## config.mk

```make
export PLATFORM = ihp-sg13g2
export DESIGN_NAME = operand_loader
export DESIGN_NICKNAME = d
export VERILOG_FILES = /design/src/rtl/operand_loader.sv
export SDC_FILE = /design/constraint.sdc
export NUM_CORES = 1
export LEC_CHECK = 0
export ABC_AREA = 1
export BUFFER_PORTS_ARGS = -buffer_cell sg13g2_buf_2
export CAP_MARGIN = 20
export CELL_PAD_IN_SITES_DETAIL_PLACEMENT = 0
export CELL_PAD_IN_SITES_GLOBAL_PLACEMENT = 1
export CORE_ASPECT_RATIO = 1.75
export CORE_MARGIN = 20
export CORE_UTILIZATION = 25
export DETAILED_ROUTE_END_ITERATION = 8
export PLACE_DENSITY_LB_ADDON = 0.1
export SLEW_MARGIN = 10
export SYNTH_ARGS = -nofsm -noshare
export SYNTH_HDL_FRONTEND = slang
export SYNTH_SLANG_ARGS = --single-unit
```

## constraint.sdc

```tcl
create_clock -name clk -period 3.3 [get_ports clk]
set_clock_uncertainty 0.1 [all_clocks]
set_input_delay 0.33 -clock clk [delete_from_list [all_inputs] [get_ports clk]]
set_output_delay 0.33 -clock clk [all_outputs]
set_load 0.02 [all_outputs]
```

## src/rtl/operand_loader.sv

```systemverilog
`default_nettype none
// ============================================================================
// Module      : operand_loader
// Description : Front-end stage for the lab3 ALU on the DE1 board.
//               Synchronises and edge-detects the enter/run strobes.
//               Shifts switch nibbles into the 32-bit operands busA/busB and
//               latches the 3-bit ALU control.
//               Sequences one ALU evaluation and registers the result and
//               z/v/c/n flags for the seg7 display path.
// Ports       : clk, reset (sync, active-high)
//               enter, run           strobe levels, asynchronous to clk
//               sw_data, sw_ctrl     nibble and ALU control from the switches
//               sw_sel               00 busA, 01 busB, 10 control, 11 clear
//               alu_out, alu_flags   ALU result and {z,v,c,n}
//               busA, busB, control  operands and control driven to the ALU
//               alu_start            one-cycle pulse when evaluation starts
//               result, flags        registered ALU result and flags
//               result_valid         high while result/flags are current
//               busy                 high while an evaluation is in flight
//               a_full, b_full       NIBBLES nibbles loaded since last clear
// Revision    : 1.0 - initial release
// ============================================================================
module operand_loader #(
    parameter int ALU_LAT = 2,
    parameter int NIBBLES = 8
) (
    input  logic        clk,
    input  logic        reset,
    input  logic        enter,
    input  logic        run,
    input  logic [3:0]  sw_data,
    input  logic [2:0]  sw_ctrl,
    input  logic [1:0]  sw_sel,
    input  logic [31:0] alu_out,
    input  logic [3:0]  alu_flags,
    output logic [31:0] busA,
    output logic [31:0] busB,
    output logic [2:0]  control,
    output logic        alu_start,
    output logic [31:0] result,
    output logic [3:0]  flags,
    output logic        result_valid,
    output logic        busy,
    output logic        a_full,
    output logic        b_full
);

    localparam int LAT_W = (ALU_LAT < 1) ? 1 : $clog2(ALU_LAT + 1);
    localparam int CNT_W = $clog2(NIBBLES + 1);

    localparam logic [LAT_W-1:0] c_lat_init = LAT_W'(ALU_LAT);
    localparam logic [CNT_W-1:0] c_nib_full = CNT_W'(NIBBLES);
    localparam logic [CNT_W-1:0] c_cnt_one  = CNT_W'(1);

    localparam logic [0:0] c_st_idle = 1'b0;
    localparam logic [0:0] c_st_exec = 1'b1;

    // Two synchroniser flops per strobe plus a third for edge detection.
    logic r_enter_s1, r_enter_s2, r_enter_s3;
    logic r_run_s1,   r_run_s2,   r_run_s3;
    logic w_enter_evt, w_run_evt;

    logic [0:0]       r_state;
    logic [LAT_W-1:0] r_lat;
    logic [CNT_W-1:0] r_cnt_a, r_cnt_b;
    logic [31:0]      r_bus_a, r_bus_b, r_result;
    logic [2:0]       r_control;
    logic [3:0]       r_flags;
    logic             r_alu_start, r_result_valid, r_busy;

    always_ff @(posedge clk) begin
        if (reset) begin
            r_enter_s1 <= 1'b0;
            r_enter_s2 <= 1'b0;
            r_enter_s3 <= 1'b0;
            r_run_s1   <= 1'b0;
            r_run_s2   <= 1'b0;
            r_run_s3   <= 1'b0;
        end else begin
            r_enter_s1 <= enter;
            r_enter_s2 <= r_enter_s1;
            r_enter_s3 <= r_enter_s2;
            r_run_s1   <= run;
            r_run_s2   <= r_run_s1;
            r_run_s3   <= r_run_s2;
        end
    end

    // Rising edge only: a held key yields a single event.
    assign w_enter_evt = r_enter_s2 & ~r_enter_s3;
    assign w_run_evt   = r_run_s2   & ~r_run_s3;

    always_ff @(posedge clk) begin
        if (reset) begin
            r_state        <= c_st_idle;
            r_lat          <= '0;
            r_cnt_a        <= '0;
            r_cnt_b        <= '0;
            r_bus_a        <= '0;
            r_bus_b        <= '0;
            r_control      <= '0;
            r_result       <= '0;
            r_flags        <= '0;
            r_alu_start    <= 1'b0;
            r_result_valid <= 1'b0;
            r_busy         <= 1'b0;
        end else begin
            r_alu_start <= 1'b0;
            case (r_state)
                c_st_idle: begin
                    // enter has priority; a coincident run event is dropped.
                    if (w_enter_evt) begin
                        case (sw_sel)
                            2'b00: begin
                                // Keeps shifting once full; oldest nibble drops off.
                                r_bus_a        <= {r_bus_a[27:0], sw_data};
                                r_result_valid <= 1'b0;
                                if (r_cnt_a != c_nib_full) begin
                                    r_cnt_a <= r_cnt_a + c_cnt_one;
                                end
                            end
                            2'b01: begin
                                r_bus_b        <= {r_bus_b[27:0], sw_data};
                                r_result_valid <= 1'b0;
                                if (r_cnt_b != c_nib_full) begin
                                    r_cnt_b <= r_cnt_b + c_cnt_one;
                                end
                            end
                            2'b10: begin
                                r_control      <= sw_ctrl;
                                r_result_valid <= 1'b0;
                            end
                            default: begin
                                // Clear-all leaves control untouched.
                                r_bus_a        <= '0;
                                r_bus_b        <= '0;
                                r_cnt_a        <= '0;
                                r_cnt_b        <= '0;
                                r_result       <= '0;
                                r_flags        <= '0;
                                r_result_valid <= 1'b0;
                            end
                        endcase
                    end else if (w_run_evt) begin
                        r_state     <= c_st_exec;
                        r_alu_start <= 1'b1;
                        r_busy      <= 1'b1;
                        r_lat       <= c_lat_init;
                    end
                end
                c_st_exec: begin
                    // Strobe events are ignored here; operands stay frozen.
                    if (r_lat == '0) begin
                        r_result       <= alu_out;
                        r_flags        <= alu_flags;
                        r_result_valid <= 1'b1;
                        r_busy         <= 1'b0;
                        r_state        <= c_st_idle;
                    end else begin
                        r_lat <= r_lat - 1'b1;
                    end
                end
                default: begin
                    r_state <= c_st_idle;
                    r_busy  <= 1'b0;
                end
            endcase
        end
    end

    assign busA         = r_bus_a;
    assign busB         = r_bus_b;
    assign control      = r_control;
    assign alu_start    = r_alu_start;
    assign result       = r_result;
    assign flags        = r_flags;
    assign result_valid = r_result_valid;
    assign busy         = r_busy;
    assign a_full       = (r_cnt_a == c_nib_full);
    assign b_full       = (r_cnt_b == c_nib_full);

endmodule
`default_nettype wire

```

==> qor.yml, run 1 <==
reg2reg_to: "busB[22]"
clkLatencyLatePin_ns: 0.37
ctsHtreeMaxLevel: 5
io_buffer_count: 156
timing.rr.start: "r_state"
fmax_mhz: 548
p_per_area_nw_per_um2: 316
end_kind: "register"
finalHoldViolCount: 0
ios: 157
rrSetupSlack_ns: 1.48
drtIter0Drc: 155
grt_pass1_vias: 4675
drive_gt1_share_pct: 25.4
most-common-layout-cells: "buf_2 (156), dfrbpq_1 (123), tiehi (123), nor2_1 (93), nand2_1 (92)"
nets: 908
leakage_uw: 1.56
critPathKind: "register to register"
seq_area_frac_synth_pct: 63.5
grt_pass1_wl_mm: 33.3
fin_util_pct: 35.5
slew-limit-headroom_pct: 82.7
cts_buffers: 49
design_area_um2: 13200
dp_hpwl_mm: 17.5
drv_fanout: 1
rows: 67
numClockSinks: 123
setup_viol: 0
netlist_area_um2: 9490
critPathArrivalTime_ns: 1.96
worst_r2r_path_depth: 8
drcViolationCount: 0
cts.repair.resized: 0
avgSynthCellArea_um2: 18.5
ys_seq_elements: 123
die_w_um: 187
start_util_pct: 25.5
cts_hold_buffers: 2
gp_congestion: 0.563
cts_tree: "built"
postCtsSetupBuffers: 0
cts.clk_slew.worst_paths_ns: 0.02
dr.pass1.iters: 4
fin_tns_setup_ns: 0
min_period_ns: 1.82
root_buffer: "buf_8"
hold-worst-slack_ns: 0.0460
hold_path_end: "result[15]"
route.metal4.wl_um: 153
die_h_um: 298
required_ns: 3.44
violations: "fanout limit"
placed_area_um2: 11600
syn_inst: 514
antenna_left: 0
areaGrowthSynthToFinish_pct: 39.2
via_per_inst: 5.03
antenna_found_initial: 0
cp-start-kind: "register"
clockBufferDepth: 3
grt_max_degree: 17
drv_cap: 0
timing.final.crit_share_pct: 55.3
worstPathMaxFanout: 8
die_area_um2: 55800
grt_setup_unrepaired: "false"
route.layer.metal2.wl_mm: 11.9
hold_path.startpoint: "alu_out[15]"
vdd_drop_max_mv: 11.9
yosys_warnings: 1
wire_per_inst_um: 25.5
taps: 0
outcome: "finished with violations"
worst_pin_slew_ns: 0.433
wl_mm: 22.0
grt.overflow.total: 0
yosys.cell_types.count: 22
track_usage_pct: 5.36
wl_metal3_mm: 9.95
slew_viol_final: 0
hp-class: "input port to register"
power_uw: 4170
hold_depth: 3
antenna_cells: 0
vias: 4335
final_common_cell: "buf_2"
core_um2: 37200
[state kept, by name, indices dropped and copies added (netlist names)]
register	count
r_run_s3	1
alu_start	1
r_enter_s3	1
r_run_s2	1
busA	32
r_cnt_b	4
flags	4
result	32
result_valid	1
r_lat	2
r_enter_s1	1
r_cnt_a	4
busy	1
control	3
r_enter_s2	1
busB	32
r_state	1
r_run_s1	1
[layout make-up]
cell class	instances	area (µm²)
timing repair buffer	205	1790
clock inverter	5	27.2
multi-input combinational	333	2820
clock buffer	49	1500
inverter	24	149
fill	2462	24000
tie	123	893
sequential	123	6030
[how the worst max path moves through the flow]
stage	from	endpoint	slack [ns]	cells past startpoint
floorplan	sw_sel[0]	busB[10]	2.21	7
finish	r_state	busB[22]	1.48	8
CTS	r_state	busB[15]	1.45	8
detailed placement	r_state	busB[15]	1.46	8
global placement	r_state	busB[31]	1.53	8
global route	r_state	busB[23]	1.32	8
[critical path, cell delays in order (launching register included)]
cell and delay, ns:
dfrbpq_1 0.24, inv_4 0.04, nand3_1 0.28, nor2_2 0.28, buf_1 0.20, buf_1 0.19
buf_1 0.19, a22oi_1 0.10, nor2_1 0.07
[cell usage after synthesis]
cell type	instances	area, µm²
nor2_2	6	65.3
buf_2	3	27.2
a22oi_1	64	694
o21ai_1	7	63.5
dfrbpq_1	123	6030
buf_8	13	307
nor3_1	4	36.3
nor2b_1	8	72.6
nor2_1	93	675
inv_4	2	21.8
a21oi_1	46	417
nand2_2	1	10.9
buf_1	13	94.3
nand3_1	9	81.6
nand2_1	92	668
inv_1	18	98.0
inv_2	4	29.0
nand4_1	1	10.9
buf_4	4	58.1
and2_1	1	9.07
tiehi	1	7.26
nor3_2	1	16.3
[through the flow]
stage          setup WS [ns]  instances
4_1_cts                 1.45        862
3_3_place_gp            1.53        806
5_1_grt                 1.32        862
6_report                1.48        862
3_5_place_dp            1.46        806
2_1_floorplan           2.21        636
[per-layer routing]
metal	vias to the layer above	global-route usage [%]	part of all wire [%]
Metal1	2398	-	-
Metal4	0	0	0.70
Metal5	-	0	0
Metal3	37	8.59	45
Metal2	1900	13.4	54
[power by group]
group / total (µW) / switching [µW] / internal, µW
Combinational: 110 / 72.3 / 37.5
Sequential: 2050 / 6.11 / 2040
Clock: 2010 / 571 / 1440
Total: 4170 / 649 / 3520
[kinds of logic after synthesis]
kind of cell / after synthesis / synth area share [%]
AND/OR/NAND/NOR: 216 / 17.3
flip-flops: 123 / 63.5
AO/OA/AOI/OAI: 117 / 12.4
buffers and inverters: 57 / 6.69
other: 1 / 0.0765
Note: power is estimated with default switching activity, not from simulation.
==> run 2: changes to the inputs <==
==> constraint.sdc (replaced) <==
create_clock -name clk -period 1.8 [get_ports clk]
set_clock_uncertainty 0.1 [all_clocks]
set_input_delay 0.18 -clock clk [delete_from_list [all_inputs] [get_ports clk]]
set_output_delay 0.18 -clock clk [all_outputs]
set_load 0.02 [all_outputs]
==> run 2 against run 1 <==
The run still ends with fanout limit unresolved. Maximum frequency is 25% higher. First-iteration DRC count is 18% lower. Clock-buffer cell count stayed put. Hold slack gained 0.0048 ns. Via count rose by 4.4%. Sequential power grew 83%. Flip-flop and latch count unchanged. Critical path type unchanged.
==> qor.yml, run 2 (synthesis gave the netlist of run 1 again) <==
grt_max_degree: 17  # unchanged
critPathArrivalTime_ns: 1.59  # -0.37 ns
cts.clk_slew.worst_paths_ns: 0.02  # about the same
setup_viol: 0  # unchanged
taps: 0  # unchanged
violations: "fanout limit"
swShare_pct: 15.6  # +0.050 points
die_area_um2: 55800  # unchanged
required_ns: 1.94  # -1.50 ns
finalHoldViolCount: 0  # unchanged
drv_fanout: 1  # unchanged
min_period_ns: 1.45  # -0.369 ns
outcome: "finished with violations"
cts_buffers: 49  # unchanged
most-common-layout-cells: "buf_2 (164), dfrbpq_1 (123), tiehi (123), nor2_1 (93), nand2_1 (92)"
critPathLaunch: "r_state"
fin_util_pct: 37.6  # +2.1 points
dp_hpwl_mm: 17.6  # +0.60%
vdd_drop_max_mv: 5.02  # -58%
root_buffer: "buf_8"
p_per_area_nw_per_um2: 551  # +74%
leakage_uw: 1.53  # -1.9%
die_h_um: 298  # unchanged
slew-limit-headroom_pct: 86.4  # +3.7 points
rows: 67  # unchanged
drtIter0Drc: 127  # -18%
track_usage_pct: 5.61  # +0.25 points
die_w_um: 187  # unchanged
seq_power_share_pct: 48.7  # -0.4 points
wire_per_inst_um: 24.9  # -2.5%
cp-start-kind: "register"
via_per_inst: 4.96  # -1.5%
drcViolationCount: 0  # unchanged
hold_path.startpoint: "sw_sel[0]"
end_kind: "register"
design_area_um2: 14000  # +6.0%
start_util_pct: 25.5  # unchanged
grt.overflow.total: 0  # unchanged
ios: 157  # unchanged
io_buffer_count: 156  # unchanged
timing.final.crit_share_pct: 80.8  # +26 points
grt_pass1_wl_mm: 35.2  # +5.8%
areaGrowthSynthToFinish_pct: 47.5
core_um2: 37200  # unchanged
placed_area_um2: 11700  # +0.62%
power_switching_uw: 1200  # +86%
antenna_found_initial: 0  # unchanged
cts_tree: "built"
hold-worst-slack_ns: 0.0509  # +0.00484 ns
gp_congestion: 0.572  # +1.5%
final_common_cell: "buf_2"
hp-class: "input port to register"
timing.rr.start: "r_state"
p_int_uw: 6500  # +85%
antenna_cells: 0  # unchanged
nets: 959  # +5.6%
wl_mm: 22.7  # +3.3%
slew_viol_final: 0  # unchanged
fin_tns_setup_ns: 0  # unchanged
grt_setup_unrepaired: "false"
clockBufferDepth: 3  # unchanged
antenna_left: 0  # unchanged
clkLatencyLatePin_ns: 0.37  # about the same
power_uw: 7710  # +85%
numClockSinks: 123  # unchanged
p_clk_share_pct: 47.9  # -0.3 points
fmax_mhz: 688  # +25%
postCtsSetupBuffers: 0  # unchanged
ctsHtreeMaxLevel: 5  # unchanged
critPathKind: "register to register"
grt_pass1_vias: 5026  # +7.5%
worstPathMaxFanout: 7  # -1
dr.pass1.iters: 4  # unchanged
drive_gt1_share_pct: 25.0  # -0.43 points
worst_pin_slew_ns: 0.340  # -0.0929 ns
pwr-share-comb_pct: 3.4  # +0.8 points
vias: 4524  # +4.4%
drv_cap: 0  # unchanged
==> run 2: cell count changes in the layout (fill, tap and decap cells not counted), sizes merged <==
cell         before  now
dlygate4sd3       2   46
buf             252  259
==> run 2: path summary, 6_finish.rpt <==
kind	end	slack (ns)	cells after the start
max	busB[14]	0.35	6
min	r_cnt_a[3]	0.05	6
max reg2reg	busB[14]	0.35	6
min reg2reg	r_enter_s2	0.15	1
==> run 2: metrics by stage <==
step           worst slack [ns]  instances
2_1_floorplan             0.757        636
3_3_place_gp              0.377        813
3_5_place_dp              0.310        813
4_1_cts                   0.302        913
5_1_grt                   0.177        913
6_report                  0.346        913
==> run 2: area by class of cell <==
cell class / instances / area, µm²
Timing Repair Buffer: 256 / 2580
Fill cell: 2412 / 23200
Clock inverter: 5 / 27.2
Inverter: 24 / 149
Clock buffer: 49 / 1500
Tie cell: 123 / 893
Sequential cell: 123 / 6030
Multi-Input combinational cell: 333 / 2820
==> run 2: routing by layer <==
metal   routed length [µm]  global-route usage [%]  vias to the layer above
Metal1                   -                       -                     2511
Metal2               12200                    14.1                     1981
Metal3               10300                    8.94                       32
Metal4                 199                       0                        0
Metal5                   0                       0                        -
==> run 2: what timing repair did <==
item | in CTS | in global routing
hold endpoints to repair | 51 | 0
gates resized for setup | 0 | 0
hold buffers | 46 | 0
==> run 2: power by group through the flow <==
stage / clock, µW / sequential, µW / combinational, µW
global placement: 0 / 3790 / 203
global route: 3920 / 3760 / 296
floorplan: 0 / 3790 / 110
CTS: 3780 / 3760 / 265
detailed placement: 0 / 3790 / 202
finish: 3690 / 3760 / 263
==> run 2: worst max-delay path, cell delays in order (launching register included) <==
cell and delay [ns]:
dfrbpq_1 0.24, inv_4 0.04, nand3_1 0.28, nor2_2 0.28, buf_1 0.21, a22oi_1 0.10, nor2_1 0.07
==> run 3: changes to the inputs <==
==> constraint.sdc (replaced) <==
create_clock -name clk -period 1.48 [get_ports clk]
set_clock_uncertainty 0.1 [all_clocks]
set_input_delay 0.148 -clock clk [delete_from_list [all_inputs] [get_ports clk]]
set_output_delay 0.148 -clock clk [all_outputs]
set_load 0.02 [all_outputs]
==> run 3 against run 2 <==
The flow still finishes with violations (fanout limit). Setup slack lost 0.23 ns. Via count grew 1.3%. Global-route usage shrank 0.056 points. Flip-flop and latch count is the same. Critical path depth grew 1. Maximum frequency grew 6.8%. Total power grew 22%. Core utilization grew 0.49 points. Cell count grew 1.2%. Largest power group unchanged.
==> qor.yml, run 3 (synthesis gave the netlist of run 1 again) <==
fmax_mhz: 734  # +6.8%
root_buffer: "buf_8"
drcViolationCount: 0  # unchanged
grt_setup_unrepaired: "false"
fin_tns_setup_ns: 0  # unchanged
slew-limit-headroom_pct: 89.5  # +3.0 points
areaGrowthSynthToFinish_pct: 49.4
grt_pass1_wl_mm: 34.3  # -2.8%
required_ns: 1.63  # -0.31 ns
crit_chain: "buf_1, nor2_1, nand3_1, buf_4, buf_1, a21oi_1, dlygate4sd3_1"
hold-worst-slack_ns: 0.0284  # -0.0225 ns
gp_congestion: 0.565  # -1.1%
swShare_pct: 15.6  # -0.059 points
seq_power_share_pct: 48.7  # about the same
via_per_inst: 4.96  # about the same
drtIter0Drc: 123  # -3.1%
p_per_area_nw_per_um2: 661  # +20%
vias: 4583  # +1.3%
timing.final.crit_share_pct: 92.0  # +11 points
hp-class: "input port to register"
nets: 970  # +1.1%
wl_mm: 22.4  # -1.4%
slew_viol_final: 0  # unchanged
die_h_um: 298  # unchanged
wl_metal3_mm: 10.2  # -1.3%
io_buffer_count: 156  # unchanged
crit_top_cell: "buf_1"
numClockSinks: 123  # unchanged
finalHoldViolCount: 0  # unchanged
grt.overflow.total: 0  # unchanged
min_period_ns: 1.36  # -0.0927 ns
antenna_cells: 0  # unchanged
p_clk_share_pct: 47.8  # about the same
taps: 0  # unchanged
leakage_uw: 1.52  # -0.45%
crit_family: "buffers and inverters"
ctsHtreeMaxLevel: 5  # unchanged
cts.clk_slew.worst_paths_ns: 0.02  # about the same
crit_path_top_delay_cell: "dlygate4sd3_1"
drv_cap: 0  # unchanged
core_um2: 37200  # unchanged
rows: 67  # unchanged
max_stage_delay_ns: 0.38  # +0.10 ns
route.layer.metal2.wl_mm: 12.0  # -1.3%
final_common_cell: "buf_2"
most-common-layout-cells: "buf_2 (162), dfrbpq_1 (123), tiehi (123), nor2_1 (93), nand2_1 (92)"
setup_viol: 0  # unchanged
crit_buf_inv: 4  # +2
dp_hpwl_mm: 17.6  # about the same
critPathArrivalTime_ns: 1.51  # -0.08 ns
antenna_left: 0  # unchanged
pwr-share-comb_pct: 3.5  # about the same
grt_max_degree: 17  # unchanged
critPathKind: "register to register"
worstPathMaxFanout: 6  # -1
power_uw: 9380  # +22%
route.metal4.wl_um: 173  # -13%
drive_gt1_share_pct: 25.2  # +0.24 points
track_usage_pct: 5.55  # -0.056 points
die_w_um: 187  # unchanged
ios: 157  # unchanged
clockBufferDepth: 3  # unchanged
cts_tree: "built"
cts_buffers: 49  # unchanged
clkLatencyLatePin_ns: 0.37  # about the same
fillers: 2410  # -0.083%
wire_per_inst_um: 24.2  # -2.6%
dr.pass1.iters: 4  # unchanged
p_int_uw: 7920  # +22%
outcome: "finished with violations"
cp-start-kind: "register"
drv_fanout: 1  # unchanged
power_switching_uw: 1460  # +21%
end_kind: "register"
fin_util_pct: 38.1  # +0.49 points
grt_pass1_vias: 4850  # -3.5%
die_area_um2: 55800  # unchanged
start_util_pct: 25.5  # unchanged
antenna_found_initial: 0  # unchanged
vdd_drop_max_mv: 11.1  # +120%
worst_pin_slew_ns: 0.264  # -0.0756 ns
violations: "fanout limit"
==> run 3: worst paths after layout <==
path	endpoint	slack [ns]	depth (start not counted)	startpoint
min	r_cnt_a[3]	0.03	6	sw_sel[0]
max reg2reg	control[2]	0.12	7	r_state
max	control[2]	0.12	7	r_state
min reg2reg	r_enter_s2	0.15	1	r_enter_s1
==> run 3: worst reg2reg max path, delay by kind of cell (launching register included) <==
kind            cells  stage delay (ns)
compound gates      1             0.08
flops               1             0.19
buf+inv             4             0.68
simple gates        2             0.18
==> run 3: layout make-up <==
type                       instances  area (µm²)  share of cell area, %
tie                              123         893                   6.29
multi-input combinational        333        2820                   19.9
clock buffer                      49        1500                   10.6
inverter                          24         149                   1.05
clock inverter                     5        27.2                  0.192
timing repair buffer             267        2760                   19.5
sequential                       123        6030                   42.5
==> run 3: metrics by stage <==
step	instances	setup WS, ns	instance area [µm²]
6_report	924	0.119	14200
5_1_grt	924	0.0160	14200
4_1_cts	921	0.0610	14200
3_5_place_dp	819	0.114	11800
3_3_place_gp	819	0.122	11800
2_1_floorplan	636	0.437	10400
==> run 3: what timing repair did <==
item                                    4_1_cts  5_1_grt
setup buffers                                 0        3
resized for setup                             0        1
hold endpoints to repair                     49        0
hold buffers                                 48        0
endpoints found under the setup margin        0        5
==> run 3: power by group through the flow <==
stage | sequential (µW) | combinational (µW) | clock (µW)
2_1_floorplan | 4620 | 133 | 0
3_3_place_gp | 4600 | 252 | 0
3_5_place_dp | 4600 | 251 | 0
4_1_cts | 4570 | 328 | 4570
5_1_grt | 4570 | 368 | 4740
6_report | 4570 | 328 | 4480
==> run 3: layer usage <==
metal | share of wire [%] | vias to the layer above | GRT usage (%)
Metal1 | - | 2532 | -
Metal2 | 54 | 2012 | 13.8
Metal3 | 45 | 39 | 8.96
Metal4 | 0.77 | 0 | 0
Metal5 | 0 | - | 0
